[src/rtl/calc_arb_cu_pkg.sv]
// Shared definitions for the calculator control unit: state codes, control-word
// constants and ALU opcodes.
package calc_arb_cu_pkg;

  localparam logic [2:0] ST_IDLE  = 3'b000;
  localparam logic [2:0] ST_LOADA = 3'b001;
  localparam logic [2:0] ST_LOADB = 3'b010;
  localparam logic [2:0] ST_EXEC  = 3'b011;
  localparam logic [2:0] ST_DISP  = 3'b100;

  typedef enum logic [2:0] {
    S_IDLE  = ST_IDLE,
    S_LOADA = ST_LOADA,
    S_LOADB = ST_LOADB,
    S_EXEC  = ST_EXEC,
    S_DISP  = ST_DISP
  } state_t;

  localparam logic [1:0] ALU_ADD = 2'b00;
  localparam logic [1:0] ALU_SUB = 2'b01;
  localparam logic [1:0] ALU_AND = 2'b10;
  localparam logic [1:0] ALU_XOR = 2'b11;

  // {Sel1,WA,WE,RAA,REA,RAB,REB,C,Sel2,done}; C sits at [3:2], done at [0].
  localparam int CW_W = 15;
  localparam logic [CW_W-1:0] CW_IDLE  = {2'b01, 2'b00, 1'b0, 2'b00, 1'b0, 2'b00, 1'b0, ALU_ADD, 1'b0, 1'b0};
  localparam logic [CW_W-1:0] CW_LOADA = {2'b11, 2'b01, 1'b1, 2'b00, 1'b0, 2'b00, 1'b0, ALU_ADD, 1'b0, 1'b0};
  localparam logic [CW_W-1:0] CW_LOADB = {2'b10, 2'b10, 1'b1, 2'b00, 1'b0, 2'b00, 1'b0, ALU_ADD, 1'b0, 1'b0};
  localparam logic [CW_W-1:0] CW_EXEC  = {2'b00, 2'b11, 1'b1, 2'b01, 1'b1, 2'b10, 1'b1, ALU_ADD, 1'b0, 1'b0};
  localparam logic [CW_W-1:0] CW_DISP  = {2'b01, 2'b00, 1'b0, 2'b11, 1'b1, 2'b11, 1'b1, ALU_AND, 1'b1, 1'b1};

  function automatic logic [CW_W-1:0] cw_of(state_t st, logic [1:0] opl);
    case (st)
      S_LOADA: return CW_LOADA;
      S_LOADB: return CW_LOADB;
      S_EXEC:  return CW_EXEC | {11'b0, opl, 2'b00};
      S_DISP:  return CW_DISP;
      default: return CW_IDLE;
    endcase
  endfunction

endpackage

[src/rtl/calc_arb_cu_if.sv]
// Requester-side bus of the calculator control unit: requests and opcodes in,
// grants, datapath control word and status out.
interface calc_arb_cu_if #(
  parameter int N_REQ = 2,
  parameter int CNT_W = 8
);
  logic [N_REQ-1:0]   Req;
  logic [2*N_REQ-1:0] Op;
  logic [N_REQ-1:0]   Gnt;
  logic [2:0]         Src;
  logic [1:0]         Sel1;
  logic [1:0]         WA;
  logic               WE;
  logic [1:0]         RAA;
  logic               REA;
  logic [1:0]         RAB;
  logic               REB;
  logic [1:0]         C;
  logic               Sel2;
  logic [N_REQ-1:0]   Done;
  logic               Busy;
  logic [2:0]         CS;
  logic [CNT_W-1:0]   OpCnt;

  modport master (
    output Req, Op,
    input  Gnt, Src, Sel1, WA, WE, RAA, REA, RAB, REB, C, Sel2, Done, Busy, CS, OpCnt
  );

  modport slave (
    input  Req, Op,
    output Gnt, Src, Sel1, WA, WE, RAA, REA, RAB, REB, C, Sel2, Done, Busy, CS, OpCnt
  );
endinterface

[src/rtl/calc_arb_cu_rr_arbiter.sv]
// Combinational round-robin pick: first set request at or after ptr, wrapping
// at N_REQ-1 back to 0.
module calc_arb_cu_rr_arbiter #(
  parameter int N_REQ = 2
) (
  input  logic [N_REQ-1:0] req,
  input  logic [2:0]       ptr,
  output logic [2:0]       winner,
  output logic             valid
);

  logic [7:0]       req_ext;
  logic [2:0]       cand_idx [N_REQ];
  logic [N_REQ-1:0] cand_hit;

  assign req_ext = 8'(req);

  // Candidate gi is the requester gi places after ptr, modulo N_REQ.
  genvar gi;
  generate
    for (gi = 0; gi < N_REQ; gi++) begin : g_cand
      logic [3:0] sum;
      assign sum          = {1'b0, ptr} + 4'(gi);
      assign cand_idx[gi] = (sum >= 4'(N_REQ)) ? 3'(sum - 4'(N_REQ)) : sum[2:0];
      assign cand_hit[gi] = req_ext[cand_idx[gi]];
    end
  endgenerate

  always_comb begin
    winner = '0;
    valid  = 1'b0;
    for (int i = N_REQ - 1; i >= 0; i--) begin
      if (cand_hit[i]) begin
        winner = cand_idx[i];
        valid  = 1'b1;
      end
    end
  end

endmodule

[src/rtl/calc_arb_cu.sv]
// Control unit sharing one calculator datapath among N_REQ requesters; each
// granted operation walks LOADA, LOADB, EXEC, DISP and pulses Done to its owner.
module calc_arb_cu
  import calc_arb_cu_pkg::*;
#(
  parameter int N_REQ = 2,
  parameter int CNT_W = 8
) (
  input logic          CLK,
  input logic          RST_n,
  calc_arb_cu_if.slave bus
);

  state_t           state_reg, state_next;
  logic [2:0]       src_reg, src_next;
  logic [1:0]       opl_reg, opl_next;
  logic [2:0]       ptr_reg, ptr_next;
  logic [CNT_W-1:0] cnt_reg, cnt_next;
  logic [N_REQ-1:0] gnt_reg, gnt_next;
  logic [N_REQ-1:0] done_reg, done_next;
  logic [CW_W-2:0]  cw_reg;
  logic             busy_reg, busy_next;
  logic [CW_W-1:0]  cw_full;
  logic [7:0]       one_hot;
  logic [15:0]      op_ext;
  logic [2:0]       arb_idx;
  logic             arb_valid;

  calc_arb_cu_rr_arbiter #(.N_REQ(N_REQ)) u_arb (
    .req    (bus.Req),
    .ptr    (ptr_reg),
    .winner (arb_idx),
    .valid  (arb_valid)
  );

  assign op_ext = 16'(bus.Op);

  always_comb begin
    state_next = state_reg;
    src_next   = src_reg;
    opl_next   = opl_reg;
    ptr_next   = ptr_reg;
    cnt_next   = cnt_reg;
    case (state_reg)
      S_IDLE: begin
        if (arb_valid) begin
          state_next = S_LOADA;
          src_next   = arb_idx;
          opl_next   = op_ext[{arb_idx, 1'b0} +: 2];
        end
      end
      S_LOADA: state_next = S_LOADB;
      S_LOADB: state_next = S_EXEC;
      S_EXEC:  state_next = S_DISP;
      S_DISP: begin
        state_next = S_IDLE;
        cnt_next   = cnt_reg + CNT_W'(1);
        ptr_next   = (src_reg == 3'(N_REQ - 1)) ? 3'd0 : src_reg + 3'd1;
      end
      default: state_next = S_IDLE;
    endcase

    // Outputs are decoded from the next state so they register alongside it.
    cw_full   = cw_of(state_next, opl_next);
    one_hot   = 8'b1 << src_next;
    busy_next = (state_next != S_IDLE);
    gnt_next  = busy_next ? one_hot[N_REQ-1:0] : '0;
    done_next = cw_full[0] ? one_hot[N_REQ-1:0] : '0;
  end

  always_ff @(posedge CLK or negedge RST_n) begin
    if (!RST_n) begin
      state_reg <= S_IDLE;
      src_reg   <= '0;
      opl_reg   <= '0;
      ptr_reg   <= '0;
      cnt_reg   <= '0;
      gnt_reg   <= '0;
      done_reg  <= '0;
      busy_reg  <= 1'b0;
      cw_reg    <= CW_IDLE[CW_W-1:1];
    end else begin
      state_reg <= state_next;
      src_reg   <= src_next;
      opl_reg   <= opl_next;
      ptr_reg   <= ptr_next;
      cnt_reg   <= cnt_next;
      gnt_reg   <= gnt_next;
      done_reg  <= done_next;
      busy_reg  <= busy_next;
      cw_reg    <= cw_full[CW_W-1:1];
    end
  end

  assign {bus.Sel1, bus.WA, bus.WE, bus.RAA, bus.REA, bus.RAB, bus.REB, bus.C, bus.Sel2} = cw_reg;
  assign bus.Gnt   = gnt_reg;
  assign bus.Done  = done_reg;
  assign bus.Busy  = busy_reg;
  assign bus.Src   = src_reg;
  assign bus.CS    = state_reg;
  assign bus.OpCnt = cnt_reg;

endmodule

[src/flat_wrapper.sv]
// flat-port wrapper written by rule: the top's interface ports become plain ports
module calc_arb_cu_flat import calc_arb_cu_pkg::*;
#(
  parameter int N_REQ = 2,
  parameter int CNT_W = 8
)
  (CLK, RST_n, bus_Req, bus_Op, bus_Gnt, bus_Src, bus_Sel1, bus_WA, bus_WE, bus_RAA, bus_REA, bus_RAB, bus_REB, bus_C, bus_Sel2, bus_Done, bus_Busy, bus_CS, bus_OpCnt);
  calc_arb_cu_if #(.N_REQ(N_REQ), .CNT_W(CNT_W)) bus_i ();
  input logic CLK;
  input logic RST_n;
  input wire logic [$bits(bus_i.Req)-1:0] bus_Req;
  input wire logic [$bits(bus_i.Op)-1:0] bus_Op;
  output wire logic [$bits(bus_i.Gnt)-1:0] bus_Gnt;
  output wire logic [$bits(bus_i.Src)-1:0] bus_Src;
  output wire logic [$bits(bus_i.Sel1)-1:0] bus_Sel1;
  output wire logic [$bits(bus_i.WA)-1:0] bus_WA;
  output wire logic [$bits(bus_i.WE)-1:0] bus_WE;
  output wire logic [$bits(bus_i.RAA)-1:0] bus_RAA;
  output wire logic [$bits(bus_i.REA)-1:0] bus_REA;
  output wire logic [$bits(bus_i.RAB)-1:0] bus_RAB;
  output wire logic [$bits(bus_i.REB)-1:0] bus_REB;
  output wire logic [$bits(bus_i.C)-1:0] bus_C;
  output wire logic [$bits(bus_i.Sel2)-1:0] bus_Sel2;
  output wire logic [$bits(bus_i.Done)-1:0] bus_Done;
  output wire logic [$bits(bus_i.Busy)-1:0] bus_Busy;
  output wire logic [$bits(bus_i.CS)-1:0] bus_CS;
  output wire logic [$bits(bus_i.OpCnt)-1:0] bus_OpCnt;
  assign bus_i.Req = bus_Req;
  assign bus_i.Op = bus_Op;
  assign bus_Gnt = bus_i.Gnt;
  assign bus_Src = bus_i.Src;
  assign bus_Sel1 = bus_i.Sel1;
  assign bus_WA = bus_i.WA;
  assign bus_WE = bus_i.WE;
  assign bus_RAA = bus_i.RAA;
  assign bus_REA = bus_i.REA;
  assign bus_RAB = bus_i.RAB;
  assign bus_REB = bus_i.REB;
  assign bus_C = bus_i.C;
  assign bus_Sel2 = bus_i.Sel2;
  assign bus_Done = bus_i.Done;
  assign bus_Busy = bus_i.Busy;
  assign bus_CS = bus_i.CS;
  assign bus_OpCnt = bus_i.OpCnt;
  calc_arb_cu #(.N_REQ(N_REQ), .CNT_W(CNT_W)) u_core (.CLK(CLK), .RST_n(RST_n), .bus(bus_i));
endmodule
[config.mk]
export PLATFORM = ihp-sg13g2
export DESIGN_NAME = calc_arb_cu_flat
export DESIGN_NICKNAME = d
export VERILOG_FILES = /design/src/rtl/calc_arb_cu_pkg.sv /design/src/rtl/calc_arb_cu_if.sv /design/src/rtl/calc_arb_cu_rr_arbiter.sv /design/src/rtl/calc_arb_cu.sv /design/src/flat_wrapper.sv
export SDC_FILE = /design/constraint.sdc
export NUM_CORES = 1
export LEC_CHECK = 0
export BUFFER_PORTS_ARGS = -buffer_cell sg13g2_buf_2
export CAP_MARGIN = 30
export CORE_MARGIN = 30
export CORE_UTILIZATION = 46
export DETAILED_ROUTE_END_ITERATION = 8
export PLACE_DENSITY = 0.78
export SLEW_MARGIN = 40
export SYNTH_ARGS = -nofsm -noshare
export SYNTH_HDL_FRONTEND = slang
export SYNTH_SLANG_ARGS = --single-unit
export TNS_END_PERCENT = 50
[constraint.sdc]
create_clock -name CLK -period 0.9 [get_ports CLK]
set_input_delay 0.18 -clock CLK [delete_from_list [all_inputs] [get_ports CLK]]
set_output_delay 0.18 -clock CLK [all_outputs]
set_load 0.03 [all_outputs]
==> results of run 1 <==
-- final cells by class --
cell class | instances | area, um2
multi-input cells | 66 | 751.2
inverters | 5 | 27.22
clock buffers | 14 | 166.9
clock inverters | 2 | 10.89
fillers | 240 | 1874
repair buffers | 60 | 551.6
flip-flops and latches | 30 | 1484
-- critical path, stage by stage, from the launching register on --
cell and delay (ns):
sg13g2_dfrbpq_2 0.22, sg13g2_buf_1 0.16, sg13g2_nand3b_1 0.11, sg13g2_buf_4 0.10, sg13g2_mux2_1 0.16
-- logic make-up (layout without fill, tap and decap cells) --
| family | after synthesis | after routing |
|---|---|---|
| simple gates | 42 | 42 |
| buf+inv | 16 | 81 |
| compound gates | 7 | 7 |
| mux | 7 | 7 |
| xor+xnor | 10 | 10 |
| flops | 30 | 30 |
-- where the power goes --
part           internal (mW)  total, mW  switching, mW
sequential              2.44       2.59          0.151
clock                  0.434      0.760          0.326
combinational          0.738       1.78           1.05
-- synthesized netlist by cell type, drive strengths merged, types with 3 or more instances --
| master | count | area share |
|---|---|---|
| nand3 | 3 | 0.011 |
| and2 | 5 | 0.019 |
| nand2 | 8 | 0.024 |
| mux2 | 7 | 0.056 |
| dfrbpq | 30 | 0.62 |
| inv | 5 | 0.011 |
| xnor2 | 8 | 0.049 |
| nor2 | 7 | 0.023 |
| buf | 11 | 0.057 |
| nor2b | 4 | 0.015 |
| o21ai | 4 | 0.015 |
-- final timing paths --
check                                    start                  end  cells after the start
min reg2reg                u_core.bus.OpCnt[7]  u_core.bus.OpCnt[7]                      1
min                                      RST_n    u_core.bus.Src[1]                      1
min in group CLK                    bus_Req[0]    u_core.bus.Gnt[0]                      3
max in group asynchronous                RST_n    u_core.bus.Gnt[1]                      2
max reg2reg                   u_core.bus.CS[2]    u_core.opl_reg[1]                      4
max                           u_core.bus.CS[2]    u_core.opl_reg[1]                      4
-- metrics by stage --
stage / setup TNS, ns / hold WS [ns] / area, um2
CTS: 0 / 0.1830 / 2947
global route: -0.02528 / 0.1826 / 2992
global placement: 0 / 0.2706 / 2769
detailed placement: -0.03100 / 0.2755 / 2769
finish: 0 / 0.1889 / 2992
floorplan: -0.1716 / 0.2770 / 2382
-- routing by layer --
metal / vias to the layer above / track usage
Metal2: 399 / 0.1014
Metal3: 11 / 0.05424
Metal5: - / 0
Metal1: 518 / -
Metal4: 0 / 0
-- cells in the final DEF, fill, tap and decap left out, types with 5 or more instances in the layout --
cell type / netlist / routed
sg13g2_inv_1: 5 / 7
sg13g2_buf_1: 9 / 16
sg13g2_buf_4: 0 / 14
sg13g2_xnor2_1: 8 / 8
sg13g2_dfrbpq_2: 0 / 8
sg13g2_buf_2: 0 / 44
sg13g2_nand2_1: 8 / 8
sg13g2_dfrbpq_1: 30 / 22
sg13g2_and2_1: 5 / 5
sg13g2_nor2_1: 6 / 6
-- timing repair --
item,4_1_cts,5_1_grt
gates resized for setup,0,10
hold endpoints to repair,0,0
setup buffers,0,1
setup endpoints to repair,0,7
==> flow_summary.ini, run 1 <==
[clocking]
cts_max_level = 3
clock_tree.root_cell = sg13g2_buf_4
clockBufferDepth = 2
cts_inserted_buffers = 9
clk_latency_ns = 0.21
clock_pin_slew_worst_setup_and_hold_paths_ns = 0.04
clkSinkCount = 30
holdBufCountCts = 0
tritoncts = done

[cells_and_area]
antenna_cells = 0
final_net_count = 180
layout-drive-gt1-share = 0.4124
largest_reg_flops = 8
fin_util = 0.6148
area_delta_synth_final_pct = 26.17
layout.cells.non_filler = 177

[worst_setup_path]
timing.critical_path.arrival_ns = 0.96
crit_type = reg -> reg
critPathLaunchType = flip-flop
endpoint_kind = flip-flop
worstPathRequired_ns = 1.00
worstPathMaxFanout = 7
setup.reg_to_reg.worst_slack_ns = 0.03

[sta]
grt_setup_unrepaired = yes
period_share = 0.9621
drv_fanout = 0
finalSetupViolations = 0
setup_slack_ns = 0.03412
slew_headroom = 0.9166
final_period_minus_worst_setup_slack_ns = 0.8659
worst_clock_skew_ns = 0.005603
maxClockFrequency_mhz = 1155
slew_viol_final = 0
worstMarginPinSlew_ns = 0.2092
hold_viol = 0

[run]
max_cap_violations = 0

[detailed_routing]
drt_wl_total_um = 4599
ant_nets = 0
detailedRoute.firstPassIterationCount = 4
dr_wl_metal4_um = 43
avgViaCountPerCell = 5.243
drc = 0
metal3WireLength_um = 1816
drt_iter0_markers = 31
dr_total_vias = 928
detail_route.wl_per_cell_um = 25.98
highest_layer = Metal4
wl_metal2_um = 2739

[die]
floorplan_die_width_um = 131.8
num_rows = 18
core_region_area_um2 = 4866
num_io_pins = 41
die_h_um = 131.8
initial_core_util = 0.4873
design.die.area_um2 = 17370
num_tap_cells = 0

[global_route]
grt_overflow_total = 0
grt_pass1_vias = 968
grt_max_degree = 9
grtUsageTotal = 0.03756
grt_antenna_before_repair = 0
grt_pass1_wl_um = 6912

[pwr]
vdd_ir_drop_max_uv = 10990
power.density_nw_per_um2 = 1715
leakage_power_figure_nw = 138.9
design_power_total_mw = 5.131

[yosys]
syn-instance-count = 112
synth_comb_area_leader = simple AND/OR/NAND/NOR gates
ys_ff_latch = 30
most_instantiated_flip_flop_cell_in_the_synthesis_netlist = sg13g2_dfrbpq_1
synth.yosys.warnings = 1
post_synth_instance_area_um2 = 2371
synth_compound_area_frac = 0.02831
synthMuxAreaShare = 0.05585
synth_xor_area_frac = 0.06121
synth_nets = 120
post_synth_and_or_nand_nor_area_fraction = 0.1668
yosys.cell_types.count = 29
synth.avg_cell_area_um2 = 21.17
synth_seq_area_share = 0.6197

[placement]
gp_routability_congestion = 0.5296
dp.final_hpwl_um = 3729
numPlacedInstances = 160
io_buffer_count = 40
placement.setup.worst_slack_ns = -0.01994

[worst_hold_path]
hold_class = in -> async

[status]
status = finished, final reports clean
No activity file was read; power rests on OpenSTA's default activity.
==> inputs of run 2 (changes only) <==
Settings changed: REMOVE_ABC_BUFFERS set to 1, SLEW_MARGIN 40 to 20.
==> run 2 against run 1 <==
The flow now finishes with violations (setup timing). Maximum frequency shrank 5.3%. Critical path depth grew 1. Sequential power is essentially flat. Hold slack gained 0.0052 ns. Clock power shrank 12%. Global-route usage grew 0.13 points. Critical endpoint is now u_core.bus.Gnt[1].
==> flow_summary.ini, run 2 (same netlist as run 1, synthesis figures left out) <==
[status]
status = finished with violations
failed_checks = setup timing

[die]
num_io_pins = 41
floorplan_die_width_um = 131.8
num_rows = 18
design.die.area_um2 = 17370
core_region_area_um2 = 4866
num_tap_cells = 0
initial_core_util = 0.4873
die_h_um = 131.8

[cells_and_area]
layout.cells.most_common_list = sg13g2_buf_2 (43), sg13g2_dfrbpq_1 (28), sg13g2_buf_1 (13), sg13g2_buf_4 (11), sg13g2_xnor2_1 (8)
final_common_cell = sg13g2_buf_2
largest_reg_flops = 8
final_cell_area_um2 = 3057
n_fill_cell = 237
final_net_count = 184
seq_area_um2 = 1473
layout.cells.non_filler = 176
multi_input_comb_area_um2 = 760.2
area_delta_synth_final_pct = 28.92
layout-drive-gt1-share = 0.4091
fin_util = 0.6283
antenna_cells = 0

[sta]
final.hold.worst_slack_ns = 0.1941
grt_setup_unrepaired = yes
maxClockFrequency_mhz = 1094
drv_fanout = 0
final_period_minus_worst_setup_slack_ns = 0.9142
fin_setup_tns_ns = -0.01674
worst_clock_skew_ns = 0.002298
period_share = 1.016
setup_slack_ns = -0.01423
slew_headroom = 0.9247
finalSetupViolations = 2
worstMarginPinSlew_ns = 0.1888
slew_viol_final = 0
hold_viol = 0

[detailed_routing]
detail_route.wl_per_cell_um = 27.71
detailedRoute.firstPassIterationCount = 3
avgViaCountPerCell = 5.659
drc = 0
drt_iter0_markers = 28
ant_nets = 0
drt_wl_total_um = 4877
dr_total_vias = 996

[worst_setup_path]
critPathLaunchType = flip-flop
critical_path.cell_chain = nand2b_1 -> nand3_1 -> buf_2 -> mux2_2 -> nor2_1
r2r.worst_path.cells = 5
setup.reg_to_reg.worst_slack_ns = -0.01
worstPathRequired_ns = 0.99
worst_r2r_startpoint = u_core.ptr_reg[0]
crit_start = u_core.ptr_reg[0]
critPathSlowestCell = sg13g2_dfrbpq_2
cp_endpoint = u_core.bus.Gnt[1]
worstPathMaxFanout = 4
endpoint_kind = flip-flop
timing.critical_path.slowest_cell_delay_ns = 0.21
rr_endpoint = u_core.bus.Gnt[1]
timing.critical_path.arrival_ns = 1.00
crit_type = reg -> reg

[placement]
numPlacedInstances = 163
dp.final_hpwl_um = 3794
gp_routability_congestion = 0.5067
place_area_um2 = 2774
io_buffer_count = 40
placement.setup.worst_slack_ns = -0.02565

[clocking]
holdBufCountCts = 0
clockBufferDepth = 2
tritoncts = done
clkSinkCount = 30
cts_max_level = 3
clock_tree.root_cell = sg13g2_buf_4
cts_inserted_buffers = 9
clk_latency_ns = 0.21
clock_pin_slew_worst_setup_and_hold_paths_ns = 0.04

[pwr]
power.density_nw_per_um2 = 1724
design_power_total_mw = 5.270
leakage_power_figure_nw = 136.9
vdd_ir_drop_max_uv = 9686

[worst_hold_path]
hold_class = in -> reg

[global_route]
grt_pass1_wl_um = 7027
grt_max_degree = 9
grt_pass1_vias = 1016
grt_overflow_total = 0
grt_antenna_before_repair = 0
grtUsageTotal = 0.03882

[run]
max_cap_violations = 0
run 2: cell type report:
| type | count | share of cell area |
|---|---|---|
| sequential | 30 | 0.4819 |
| clock inverter | 2 | 0.003561 |
| inverter | 5 | 0.008902 |
| clock buffer | 9 | 0.04273 |
| timing repair buffer | 64 | 0.2142 |
| multi-input combinational | 66 | 0.2487 |
run 2: timing repair:
| item | in CTS | in global routing |
|---|---|---|
| setup buffers | 0 | 2 |
| resized for setup | 9 | 14 |
| endpoints found under the setup margin | 7 | 18 |
| cloned | 0 | 0 |
| pin swaps | 1 | 1 |
run 2: layer usage:
layer	routed length (um)	up-vias	global-route usage
Metal5	0	-	0
Metal3	1825	14	0.05060
Metal1	-	517	-
Metal4	60	0	0
Metal2	2992	465	0.1117
run 2: report_power, final:
part           switching (mW)  internal [mW]  total [mW]
sequential              0.155           2.42        2.58
clock                   0.296          0.371       0.667
combinational            1.13          0.895        2.03
total                    1.58           3.69        5.27
run 2: worst min-delay path by stage:
stage,slack [ns],from,cells past startpoint,end
finish,0.19,bus_Req[0],3,u_core.bus.Gnt[0]
CTS,0.19,bus_Req[0],3,u_core.bus.Gnt[0]
floorplan,0.28,RST_n,0,u_core.bus.Busy
global placement,0.27,u_core.bus.OpCnt[7],1,u_core.bus.OpCnt[7]
detailed placement,0.27,u_core.bus.OpCnt[7],1,u_core.bus.OpCnt[7]
global route,0.19,RST_n,1,u_core.bus.CS[1]
run 2: critical path, delay by kind of cell (launching register included):
kind          cells  cell delay (ns)
simple gates      3             0.31
buf+inv           1             0.14
flops             1             0.21
mux               1             0.13
==> inputs of run 3 (changes only) <==
Settings changed: CORE_UTILIZATION 46 to 51, PLACE_DENSITY 0.78 to 0.81.
Clock period 0.9 ns to 1 ns, I/O delays scaled along.
==> run 3 against run 2 <==
Sequential power decreased by 9.7%. The run now ends clean. Clock-buffer cell count is the same. Total power is 20% lower. Maximum frequency shrank 3.9%. Die area is 5.4% lower. Clock skew up 0.0048 ns. Highest routed layer unchanged.
==> flow_summary.ini, run 3 (same netlist as run 1, synthesis figures left out) <==
[sta]
slew_headroom = 0.9086
worstMarginPinSlew_ns = 0.2293
finalSetupViolations = 0
drv_fanout = 0
slew_viol_final = 0
maxClockFrequency_mhz = 1051
hold_viol = 0
worst_clock_skew_ns = 0.007101
fin_setup_tns_ns = 0
final_period_minus_worst_setup_slack_ns = 0.9513
grt_setup_unrepaired = no
period_share = 0.9513

[global_route]
grt_max_degree = 9
grt_pass1_vias = 987
grtUsageTotal = 0.03874
grt_overflow_total = 0
grt_pass1_wl_um = 6645
grt_antenna_before_repair = 0

[clocking]
clock_tree.root_cell = sg13g2_buf_2
holdBufCountCts = 0
clock_pin_slew_worst_setup_and_hold_paths_ns = 0.05
tritoncts = done
clkSinkCount = 30
cts_setup_buffers = 0
clk_latency_ns = 0.22
cts_inserted_buffers = 9
clockBufferDepth = 2
cts_max_level = 3

[worst_hold_path]
hold_class = in -> async

[cells_and_area]
final_cell_area_um2 = 2785
area_delta_synth_final_pct = 17.44
layout.cells.most_common_list = sg13g2_buf_2 (52), sg13g2_dfrbpq_1 (30), sg13g2_buf_1 (9), sg13g2_nand2_1 (8), sg13g2_xnor2_1 (8)
fin_util = 0.6404
layout.cells.non_filler = 164
final_net_count = 172
antenna_cells = 0
final_common_cell = sg13g2_buf_2
largest_reg_flops = 8
layout-drive-gt1-share = 0.3537

[worst_setup_path]
timing.critical_path.arrival_ns = 1.06
crit_type = reg -> reg
worstPathMaxFanout = 5
endpoint_kind = flip-flop
critPathLaunchType = flip-flop
worstPathRequired_ns = 1.11

[status]
status = finished, final reports clean

[run]
max_cap_violations = 0

[pwr]
power.switching_mw = 1.312
vdd_ir_drop_max_uv = 6993
design_power_total_mw = 4.240
pwr-share-seq = 0.549
leakage_power_figure_nw = 113.2
power.internal_mw = 2.928
power.density_nw_per_um2 = 1523
power_frac_comb = 0.348
pwr-share-clk = 0.103
power.share.switching = 0.3095

[detailed_routing]
wl_metal2_um = 2755
drc = 0
avgViaCountPerCell = 5.665
metal3WireLength_um = 1705
detailedRoute.firstPassIterationCount = 4
ant_nets = 0
drt_wl_total_um = 4484
dr_total_vias = 929
dr_wl_metal4_um = 23
drt_iter0_markers = 58
detail_route.wl_per_cell_um = 27.34

[die]
initial_core_util = 0.5453
core_region_area_um2 = 4349
floorplan_die_width_um = 128.2
design.die.area_um2 = 16430
num_tap_cells = 0
die_h_um = 128.2
num_rows = 17
num_io_pins = 41

[placement]
numPlacedInstances = 153
gp_routability_congestion = 0.5082
place_area_um2 = 2687
io_buffer_count = 40
dp.final_hpwl_um = 3700
-- run 3: per-layer routing --
metal | vias up | share of wire | track usage
Metal5 | - | 0 | 0
Metal4 | 0 | 0.0051 | 0
Metal3 | 8 | 0.38 | 0.05374
Metal2 | 430 | 0.61 | 0.1074
Metal1 | 491 | - | -
-- run 3: worst max-delay path, stage by stage, from the launching register on --
cell,delay [ns]
sg13g2_dfrbpq_1,0.21
sg13g2_nand3b_1,0.06
sg13g2_and3_2,0.17
sg13g2_nand3b_1,0.22
sg13g2_mux2_1,0.19
-- run 3: layout make-up --
cell class                      instances  area [um2]
Fill cell                             224        1564
Sequential cell                        30        1470
Multi-Input combinational cell         66       740.3
Timing Repair Buffer                   52       455.4
Clock buffer                            9       81.65
Inverter                                5       27.22
Clock inverter                          2       10.89
-- run 3: path summary, 6_finish.rpt --
kind,from,slack [ns],cells after the start,end
min in group CLK,bus_Req[0],0.21,3,u_core.bus.Gnt[0]
max in group asynchronous,RST_n,0.51,2,u_core.bus.OpCnt[1]
min,RST_n,0.20,1,u_core.bus.Src[1]
min reg2reg,u_core.bus.OpCnt[7],0.28,1,u_core.bus.OpCnt[7]
max reg2reg,u_core.ptr_reg[0],0.05,4,u_core.opl_reg[0]
max,u_core.ptr_reg[0],0.05,4,u_core.opl_reg[0]
-- run 3: metrics by stage --
stage | setup WS, ns | hold slack (ns)
floorplan | -0.3169 | 0.2946
global placement | 0.009473 | 0.2720
detailed placement | -0.03101 | 0.2732
CTS | 0.01104 | 0.1952
global route | 0.005840 | 0.1848
finish | 0.04869 | 0.1951
-- run 3: timing repair --
item / 4_1_cts / 5_1_grt
resized for setup: 0 / 3
setup endpoints to repair: 0 / 7
endpoints found under the hold margin: 0 / 0
-- run 3: power by group through the flow --
stage / Clock, mW / Sequential, mW / Combinational [mW]
2_1_floorplan: 0 / 2.79 / 0.439
3_3_place_gp: 0 / 2.33 / 1.47
3_5_place_dp: 0 / 2.35 / 1.49
4_1_cts: 0.443 / 2.33 / 1.50
5_1_grt: 0.485 / 2.36 / 1.59
6_report: 0.436 / 2.33 / 1.48
